$ cat src/rtl/portao_pkg.sv
// portao_pkg: shared definitions for the gate plant emulator.
//   estado_t      : plant state encoding, also driven on the estado debug port
//   SEG_0..SEG_F  : active-low 7-segment patterns {g,f,e,d,c,b,a}
//   SENTIDO_*     : direction command values
package portao_pkg;

  typedef enum logic [2:0] {
    FECHADO  = 3'd0,
    ABRINDO  = 3'd1,
    FECHANDO = 3'd2,
    PARCIAL  = 3'd3,
    ABERTO   = 3'd4
  } estado_t;

  localparam logic SENTIDO_ABRIR  = 1'b1;
  localparam logic SENTIDO_FECHAR = 1'b0;

  localparam logic [6:0] SEG_0 = 7'b1000000;
  localparam logic [6:0] SEG_1 = 7'b1111001;
  localparam logic [6:0] SEG_2 = 7'b0100100;
  localparam logic [6:0] SEG_3 = 7'b0110000;
  localparam logic [6:0] SEG_4 = 7'b0011001;
  localparam logic [6:0] SEG_5 = 7'b0010010;
  localparam logic [6:0] SEG_6 = 7'b0000010;
  localparam logic [6:0] SEG_7 = 7'b1111000;
  localparam logic [6:0] SEG_8 = 7'b0000000;
  localparam logic [6:0] SEG_9 = 7'b0010000;
  localparam logic [6:0] SEG_A = 7'b0001000;
  localparam logic [6:0] SEG_B = 7'b0000011;
  localparam logic [6:0] SEG_C = 7'b1000110;
  localparam logic [6:0] SEG_D = 7'b0100001;
  localparam logic [6:0] SEG_E = 7'b0000110;
  localparam logic [6:0] SEG_F = 7'b0001110;

endpackage

$ cat src/rtl/portao_planta_hex7seg.sv
// hex7seg: combinational 4-bit to active-low 7-segment decoder.
//   valor    in  4  hex digit
//   segmentos out 7 active-low segments {g,f,e,d,c,b,a}
module hex7seg
  import portao_pkg::*;
(
  input  logic [3:0] valor,
  output logic [6:0] segmentos
);

  always_comb begin
    segmentos = SEG_0;
    case (valor)
      4'h0: segmentos = SEG_0;
      4'h1: segmentos = SEG_1;
      4'h2: segmentos = SEG_2;
      4'h3: segmentos = SEG_3;
      4'h4: segmentos = SEG_4;
      4'h5: segmentos = SEG_5;
      4'h6: segmentos = SEG_6;
      4'h7: segmentos = SEG_7;
      4'h8: segmentos = SEG_8;
      4'h9: segmentos = SEG_9;
      4'hA: segmentos = SEG_A;
      4'hB: segmentos = SEG_B;
      4'hC: segmentos = SEG_C;
      4'hD: segmentos = SEG_D;
      4'hE: segmentos = SEG_E;
      default: segmentos = SEG_F;
    endcase
  end

endmodule

$ cat src/rtl/portao_planta.sv
// portao_planta: gate plant emulator. Turns the controller's motor/sentido
// commands into gate travel (position counter stepped every PASSO_DIV
// motor-on cycles) and reports the limit switches back.
// Ports:
//   clock, reset_n      : clock (rising edge), synchronous active-low reset
//   motor, sentido      : motor on, direction (1 open / 0 close)
//   aberto, fechado     : limit switches, decoded from posicao
//   movendo             : one-cycle pulse on each position step
//   sobrecarga          : motor driving into an active limit
//   posicao, display    : position and its active-low hex digit
//   estado              : debug view of the plant state
// Optional (macro OBSTACULO_EN): obstaculo in, bloqueado out; an obstacle
// freezes closing travel while present.
// Handshake: none; commands are level-sensitive and sampled every rising edge.
module portao_planta
  import portao_pkg::*;
#(
  parameter int CURSO     = 15,
  parameter int PASSO_DIV = 4
) (
  input  logic       clock,
  input  logic       reset_n,
  input  logic       motor,
  input  logic       sentido,
`ifdef OBSTACULO_EN
  input  logic       obstaculo,
  output logic       bloqueado,
`endif
  output logic       aberto,
  output logic       fechado,
  output logic       movendo,
  output logic       sobrecarga,
  output logic [3:0] posicao,
  output logic [6:0] display,
  output logic [2:0] estado
);

  localparam int            PW         = (PASSO_DIV > 1) ? $clog2(PASSO_DIV) : 1;
  localparam logic [PW-1:0] PRESC_MAX  = PW'(PASSO_DIV - 1);
  localparam logic [3:0]    CURSO_L    = 4'(CURSO);

  estado_t       est_q, est_n;
  logic [PW-1:0] presc_q, presc_n, base;
  logic [3:0]    pos_n;
  logic          sentido_q;
  logic          abrir, fechar, stall, inibe, anda, passo;

  always_comb begin
    abrir   = motor && (sentido == SENTIDO_ABRIR);
    fechar  = motor && (sentido == SENTIDO_FECHAR);
    stall   = (abrir && posicao == CURSO_L) || (fechar && posicao == 4'd0);
`ifdef OBSTACULO_EN
    inibe   = obstaculo && fechar && (posicao != 4'd0);
`else
    inibe   = 1'b0;
`endif
    anda    = motor && !stall && !inibe;
    // A reversal discards the partial count, so the new direction waits a
    // full PASSO_DIV cycles; the reversal cycle itself is the first of them.
    base    = (sentido != sentido_q) ? '0 : presc_q;
    presc_n = '0;
    pos_n   = posicao;
    passo   = 1'b0;
    if (anda) begin
      if (base == PRESC_MAX) begin
        passo = 1'b1;
        pos_n = abrir ? posicao + 4'd1 : posicao - 4'd1;
      end else begin
        presc_n = base + PW'(1);
      end
    end
    est_n = PARCIAL;
    if (!motor) begin
      if (pos_n == 4'd0)         est_n = FECHADO;
      else if (pos_n == CURSO_L) est_n = ABERTO;
      else                       est_n = PARCIAL;
    end else if (abrir) begin
      est_n = (pos_n == CURSO_L) ? ABERTO : ABRINDO;
    end else begin
      est_n = (pos_n == 4'd0) ? FECHADO : FECHANDO;
    end
  end

  always_ff @(posedge clock) begin
    if (!reset_n) begin
      posicao    <= 4'd0;
      presc_q    <= '0;
      est_q      <= FECHADO;
      movendo    <= 1'b0;
      sobrecarga <= 1'b0;
    end else begin
      posicao    <= pos_n;
      presc_q    <= presc_n;
      est_q      <= est_n;
      movendo    <= passo;
      sobrecarga <= stall;
    end
  end

  // Direction history only; its value right after reset is irrelevant
  // because the counter is already zero.
  always_ff @(posedge clock) begin
    sentido_q <= sentido;
  end

`ifdef OBSTACULO_EN
  always_ff @(posedge clock) begin
    if (!reset_n) bloqueado <= 1'b0;
    else          bloqueado <= inibe;
  end
`endif

  assign aberto  = (posicao == CURSO_L);
  assign fechado = (posicao == 4'd0);
  assign estado  = est_q;

  hex7seg u_hex7seg (
    .valor     (posicao),
    .segmentos (display)
  );

endmodule

$ cat config.mk
export PLATFORM = asap7
export DESIGN_NAME = portao_planta
export DESIGN_NICKNAME = d
export VERILOG_FILES = /design/src/rtl/portao_pkg.sv /design/src/rtl/portao_planta_hex7seg.sv /design/src/rtl/portao_planta.sv
export SDC_FILE = /design/constraint.sdc
export NUM_CORES = 1
export LEC_CHECK = 0
export BUFFER_PORTS_ARGS = -buffer_cell BUFx4_ASAP7_75t_R
export CAP_MARGIN = 10
export CORE_UTILIZATION = 35
export CORNER = WC
export CTS_CLUSTER_DIAMETER = 40
export DETAILED_ROUTE_END_ITERATION = 6
export GPL_TIMING_DRIVEN = 1
export PLACE_DENSITY = 0.66
export REMOVE_ABC_BUFFERS = 1
export SYNTH_ARGS = -nofsm -noshare
export SYNTH_HDL_FRONTEND = slang
export SYNTH_SLANG_ARGS = --single-unit
export TNS_END_PERCENT = 5
$ cat constraint.sdc
# times in ps, capacitances in fF
create_clock -name clock -period 520 [get_ports clock]
set_input_delay 78 -clock clock [delete_from_list [all_inputs] [get_ports clock]]
set_output_delay 78 -clock clock [all_outputs]
set_load 3 [all_outputs]
==> results of run 1 <==
[per-layer routing]
layer  share of wire  global-route usage  routed length, µm  vias up
M1                 -                   -                  -      483
M2              0.38              0.0918                102      555
M3              0.49              0.0862                130       56
M4             0.068             0.00751                 18       13
M5             0.053              0.0292                 14        0
M6                 0                   0                  0        0
M7                 0                   0                  0        -
[synthesized netlist by cell type]
library cell / n
AND2x2: 12
AND2x4: 1
AND3x1: 7
AND4x1: 9
AND5x2: 1
AO21x1: 9
AO221x1: 1
AO32x1: 3
AOI21x1: 3
BUFx2: 5
BUFx3: 5
BUFx4f: 1
BUFx6f: 1
DFFHQNx1: 19
FAx1: 1
INVx1: 22
INVx2: 1
MAJx2: 1
NAND2x1: 4
NAND2x2: 1
NAND3x2: 1
NOR2x1: 4
OA211x2: 3
OA21x2: 2
OAI21x1: 1
OR2x2: 1
OR3x2: 1
OR4x1: 4
XNOR2x1: 1
XNOR2x2: 3
XOR2x1: 1
XOR2x2: 1
[sequential cells by signal (all words and copies together) (netlist names)]
signal               count
u_hex7seg.segmentos      7
posicao                  4
estado                   3
presc_q                  2
movendo                  1
sentido_q                1
sobrecarga               1
[path summary, 6_finish.rpt]
path	cells past startpoint	end	startpoint	slack [ps]
setup / recovery	9	u_hex7seg.segmentos[6]$_DFF_P_	posicao[1]$_SDFF_PN0_	13
hold reg to reg	2	presc_q[1]$_SDFF_PP0_	presc_q[1]$_SDFF_PP0_	131
hold / removal	2	sentido_q$_DFF_P_	sentido	59
setup reg to reg	9	u_hex7seg.segmentos[6]$_DFF_P_	posicao[1]$_SDFF_PN0_	13
[kinds of logic after synthesis]
family | after synthesis | synth area share
simple gates | 46 | 0.297
buf+inv | 35 | 0.130
compound gates | 22 | 0.144
flops | 19 | 0.346
xor+xnor | 6 | 0.0619
fa+ha+maj | 2 | 0.0209
[critical path: stages, from the launching register on]
cell	delay, ps
DFFHQNx1	111
BUFx2	47
AND4x1	61
NAND2x2	33
NAND3x2	40
OR3x2	50
BUFx2	36
AND4x1	43
AO21x1	25
AO221x1	39
[timing repair]
action,in CTS,in global routing
resized for setup,0,3
setup buffers,0,2
endpoints found under the setup margin,0,5
[stage by stage]
stage	setup TNS (ps)	std cells	cell area, µm²
CTS	0	206	19.9
finish	0	209	20.3
detailed placement	-185	202	19.6
floorplan	0	118	14.9
global route	-0.546	209	20.3
global placement	-132	202	19.6
[area by class of cell]
class / instances / area [µm²] / area share
Clock buffer: 4 / 0.292 / 0.0144
Inverter: 23 / 1.02 / 0.0503
Multi-Input combinational cell: 77 / 8.63 / 0.425
Sequential cell: 19 / 5.54 / 0.273
Tap cell: 48 / 1.40 / 0.0690
Timing Repair Buffer: 38 / 3.41 / 0.168
[placed cells by master, fill, tap and decap left out, types with 2 or more instances in the layout]
| cell type | n |
|---|---|
| AOI21x1 | 3 |
| XNOR2x1 | 2 |
| BUFx4 | 21 |
| AO21x1 | 9 |
| NAND2x1 | 3 |
| AO32x1 | 3 |
| BUFx3 | 2 |
| BUFx2 | 19 |
| NOR2x1 | 4 |
| OA21x2 | 2 |
| OA211x2 | 3 |
| OR4x1 | 4 |
| AND3x1 | 6 |
| DFFHQNx1 | 19 |
| XNOR2x2 | 3 |
| INVx1 | 22 |
| NAND2x2 | 2 |
| AND4x1 | 9 |
| AND2x2 | 12 |
[power breakdown]
part	leakage [nW]	switching (mW)	internal [mW]
Combinational	267	0.00278	0.00246
Clock	3.77	0.0102	0.00610
Sequential	49.7	0.000196	0.0340
==> results.sh, run 1 <==
export IMPL_synthCells=130
export IMPL_cts_max_level=1
export IMPL_antenna_left=0
export IMPL_critPathRequiredTime_ps=568
export IMPL_cts_root_buf="BUFx2"
export IMPL_max_slew_margin_rel=0.741
export IMPL_whs_ps=58.5
export IMPL_path_max_fanout=6
export IMPL_arrival_ps=555
export IMPL_clk_pin_slew_ps=50
export IMPL_ys_seq_area_frac=0.346
export IMPL_grt_pass1_vias=1015
export IMPL_end_kind="flip-flop"
export IMPL_hold_viol=0
export IMPL_worst_clock_skew_ps=5.91
export IMPL_routedWlPerCell_um=1.27
export IMPL_cts_hold_buffers=0
export IMPL_grt_pass1_wl_um=429
export IMPL_crit_path_start_kind="flip-flop"
export IMPL_rows=24
export IMPL_routed_wl_um=266
export IMPL_clock_latency_ps=68
export IMPL_finalWorstSetupSlack_ps=12.9
export IMPL_rsz0062_at_grt="yes"
export IMPL_die_y_um=8.76
export IMPL_via_per_inst=5.30
export IMPL_ys_warn_count=1
export IMPL_p_leak_nw=321
export IMPL_place_hpwl_um=205
export IMPL_finalPower_mw=0.0561
export IMPL_drc=0
export IMPL_synth_area_top_cells="DFFHQNx1, AND2x2, INVx1"
export IMPL_final_max_slew_viol_count=0
export IMPL_num_io_pins=22
export IMPL_hold_path_class="in2reg"
export IMPL_dp_worst_setup_slack_ps=-32.8
export IMPL_status="finished, final reports clean"
export IMPL_n_antenna_cell=0
export IMPL_layout_nets=167
export IMPL_min_period_ps=507
export IMPL_die_w_um=8.76
export IMPL_setup_viol=0
export IMPL_crit_type="reg2reg"
export IMPL_vdd_drop_max_mv=0.701
export IMPL_maxCapViolations=0
export IMPL_grt_usage=0.0439
export IMPL_core_area_um2=43.4
export IMPL_drtIter0Drc=20
export IMPL_fillCellCount=230
export IMPL_port_buffers=21
export IMPL_utilization=0.468
export IMPL_synthesis_area_um2=16.0
export IMPL_max_freq_ghz=1.97
export IMPL_clock_path_buffers=2
export IMPL_synth_top_area_cell="DFFHQNx1"
export IMPL_ys_ff_latch=19
export IMPL_syn_avg_cell_area_um2=0.123
export IMPL_synth_top_area_frac=0.346
export IMPL_start_util=0.369
export IMPL_num_vias=1107
export IMPL_pwr_density_cell_nw_per_um2=2770
export IMPL_area_growth_pct=26.8
export IMPL_cts_tree="built"
export IMPL_gp_congestion=0.481
export IMPL_cts_buffers=3
export IMPL_grt_max_degree=17
export IMPL_ys_types=32
export IMPL_dr_pass1_iters=2
export IMPL_die_area_um2=76.8
export IMPL_finalCritPeriodShare=0.975
export IMPL_worst_pin_slew_ps=82.7
export IMPL_grt_remaining_overflow=0
export IMPL_clock_sinks=19
export IMPL_drive_above_1_share=0.453
Note: power is estimated with default switching activity, not from simulation.
==> run 2: changes to the inputs <==
Settings changed: SYNTH_HIERARCHICAL set to 1, SYNTH_MINIMUM_KEEP_SIZE set to 0.
==> run 2 against run 1 <==
  * Non-clock buffer count shrank 9
  * Sequential power decreased by 36%
  * Design area is 15% lower
  * Final cell count shrank 13%
  * Global-route usage increased by 0.39 points
  * Critical path depth fell by 3
  * Routed wire length fell by 7.5%
  * Combinational power shrank 8.2%
  * Sequential cell count fell by 7
  * Hold slack worse by 23 ps
  * Die area is 8.9% lower
  * Clock skew fell by 2.4 ps
==> results.sh, run 2 <==
export IMPL_status="finished, final reports clean"
export IMPL_hold_viol=0
export IMPL_final_max_slew_viol_count=0
export IMPL_clk_pin_slew_ps=32
export IMPL_ys_seq_area_frac=0.247
export IMPL_final_cell_mix="BUFx4, INVx1, DFFHQNx1"
export IMPL_dr_pass1_iters=3
export IMPL_grt_remaining_overflow=0
export IMPL_gp_congestion=0.539
export IMPL_grt_pass1_wl_um=420
export IMPL_core_area_um2=39.2
export IMPL_busiest_layer="M2"
export IMPL_synthFlopType="DFFHQNx1"
export IMPL_num_io_pins=22
export IMPL_max_slew_margin_rel=0.679
export IMPL_cts_buffers=3
export IMPL_arrival_ps=427
export IMPL_synth_compound_area_frac=0.192
export IMPL_ys_warn_count=33
export IMPL_clock_sinks=12
export IMPL_die_y_um=8.36
export IMPL_pwr_density_cell_nw_per_um2=2210
export IMPL_critPathRequiredTime_ps=442
export IMPL_synthCells=115
export IMPL_die_area_um2=69.9
export IMPL_design_area_um2=17.2
export IMPL_clock_latency_ps=59
export IMPL_die_w_um=8.36
export IMPL_layout_nets=143
export IMPL_crit_type="reg2out"
export IMPL_dpl_cell_area_um2=16.9
export IMPL_hold_path_class="in2reg"
export IMPL_worst_clock_skew_ps=3.55
export IMPL_num_vias=1001
export IMPL_routed_wl_um=246
export IMPL_wl_m2_um=101
export IMPL_yosys_top_cells_count="INVx1, DFFHQNx1, AND2x2"
export IMPL_largest_reg_flops=4
export IMPL_max_stage_delay_ps=101
export IMPL_worst_pin_slew_ps=103
export IMPL_max_flop_register="posicao"
export IMPL_n_antenna_cell=0
export IMPL_routedWlPerCell_um=1.35
export IMPL_port_buffers=21
export IMPL_finalCritPeriodShare=0.971
export IMPL_cts_max_level=1
export IMPL_use_m2=0.100
export IMPL_crit_path_start_kind="flip-flop"
export IMPL_synth_top_area_cell="DFFHQNx1"
export IMPL_dp_worst_setup_slack_ps=39.3
export IMPL_use_m3=0.0895
export IMPL_dr_wl_m4_um=24
export IMPL_clock_path_buffers=2
export IMPL_end_kind="primary output"
export IMPL_drtIter0Drc=18
export IMPL_area_growth_pct=21.6
export IMPL_crit_path_cell_trace="INVx1, INVx2, AND2x2, AO21x1, AO22x2, BUFx4"
export IMPL_grt_max_degree=14
export IMPL_drive_above_1_share=0.485
export IMPL_final_common_cell="BUFx4"
export IMPL_grt_pass1_vias=968
export IMPL_synth_comb_area_leader="simple AND/OR/NAND/NOR gates"
export IMPL_cts_root_buf="BUFx2"
export IMPL_synthesis_area_um2=14.2
export IMPL_ys_types=39
export IMPL_path_max_fanout=8
export IMPL_cts_hold_buffers=0
export IMPL_finalWorstSetupSlack_ps=14.8
export IMPL_fin_tns_setup_ps=0
export IMPL_syn_avg_cell_area_um2=0.123
export IMPL_synth_xor_area_frac=0.0802
export IMPL_grt_usage=0.0478
export IMPL_synth_simple_area_share=0.309
export IMPL_wl_m3_um=112
export IMPL_async_reset_ff_frac=0
export IMPL_drc=0
export IMPL_synth_top_area_frac=0.247
export IMPL_rows=23
export IMPL_synthMostInstantiatedCell="INVx1"
export IMPL_gr_usage_m4=0.0188
export IMPL_cts_tree="built"
export IMPL_vdd_drop_max_mv=0.543
export IMPL_synth_fa_ha_area_frac=0.0237
export IMPL_whs_ps=35.6
export IMPL_place_hpwl_um=197
export IMPL_ys_ff_latch=12
export IMPL_antenna_left=0
export IMPL_maxCapViolations=0
export IMPL_worst_path_max_delay_cell="DFFHQNx1"
export IMPL_via_per_inst=5.50
export IMPL_max_freq_ghz=1.98
export IMPL_p_leak_nw=273
export IMPL_synth_area_top_cells="DFFHQNx1, AND2x2, AO21x1"
export IMPL_min_period_ps=505
export IMPL_start_util=0.361
export IMPL_finalPower_mw=0.0381
export IMPL_setup_viol=0
==> run 2: cell count changes in the layout (fill, tap and decap cells not counted), sizes merged, moves of 2 or more <==
cell	delta
AND4	-4
AOI21	-2
INV	-5
AND2	-3
BUF	-10
OR3	+3
OR4	-2
DFFHQN	-7
NOR3	+2
NAND2	-2
AO22	+2
AO32	-2
OAI21	+2
==> run 2: power by group <==
group	internal, mW	leakage [nW]	switching [mW]
Clock	0.00463	2.83	0.00642
Sequential	0.0217	31.4	0.000228
Combinational	0.00229	239	0.00253
==> run 2: metrics by stage <==
step / utilization / cells
floorplan: - / 104
global placement: 0.431 / 178
detailed placement: 0.431 / 178
CTS: 0.437 / 181
global route: 0.439 / 182
finish: 0.439 / 182
==> run 2: worst max-delay path, delay by kind of cell (launching register included) <==
kind | cells | cell delay [ps]
AO/OA/AOI/OAI | 2 | 73
buffers and inverters | 3 | 147
flip-flops | 1 | 101
AND/OR/NAND/NOR | 1 | 46
==> run 2: kinds of logic (layout without fill, tap and decap cells) <==
kind of cell	after synthesis	count (layout)
and+or+nand+nor	40	40
buffers and inverters	29	50
AOI/OAI and AO/OA	25	25
DFF	12	12
xor gates and xnor gates	7	7
adders and majority gates	2	2
==> run 2: layout make-up <==
class	instances	area, µm²
fill	194	22.0
multi-input combinational	74	8.57
sequential	12	3.50
timing repair buffer	29	2.74
tap	46	1.34
inverter	18	0.860
clock buffer	3	0.219
==> run 2: worst paths after layout <==
check / start / endpoint / slack, ps / cells after the start
worst max-delay path: posicao[3]$_SDFF_PN0_ / display[4] / 15 / 6
worst max register to register: posicao[0]$_SDFF_PN0_ / estado[1]$_SDFF_PN0_ / 30 / 8
worst min register to register: presc_q[1]$_SDFF_PP0_ / movendo$_SDFF_PN0_ / 129 / 2
worst min-delay path: sentido / sentido_q$_DFF_P_ / 36 / 1
==> run 2: timing repair <==
item	CTS	global route
setup buffers	0	1
hold endpoints to repair	0	0
setup endpoints to repair	2	3
gates resized for setup	1	1
==> run 2: per-layer routing <==
metal,share of wire,vias up
M2,0.41,522
M7,0,-
M5,0.037,0
M1,-,422
M6,0,0
M3,0.46,51
M4,0.098,6
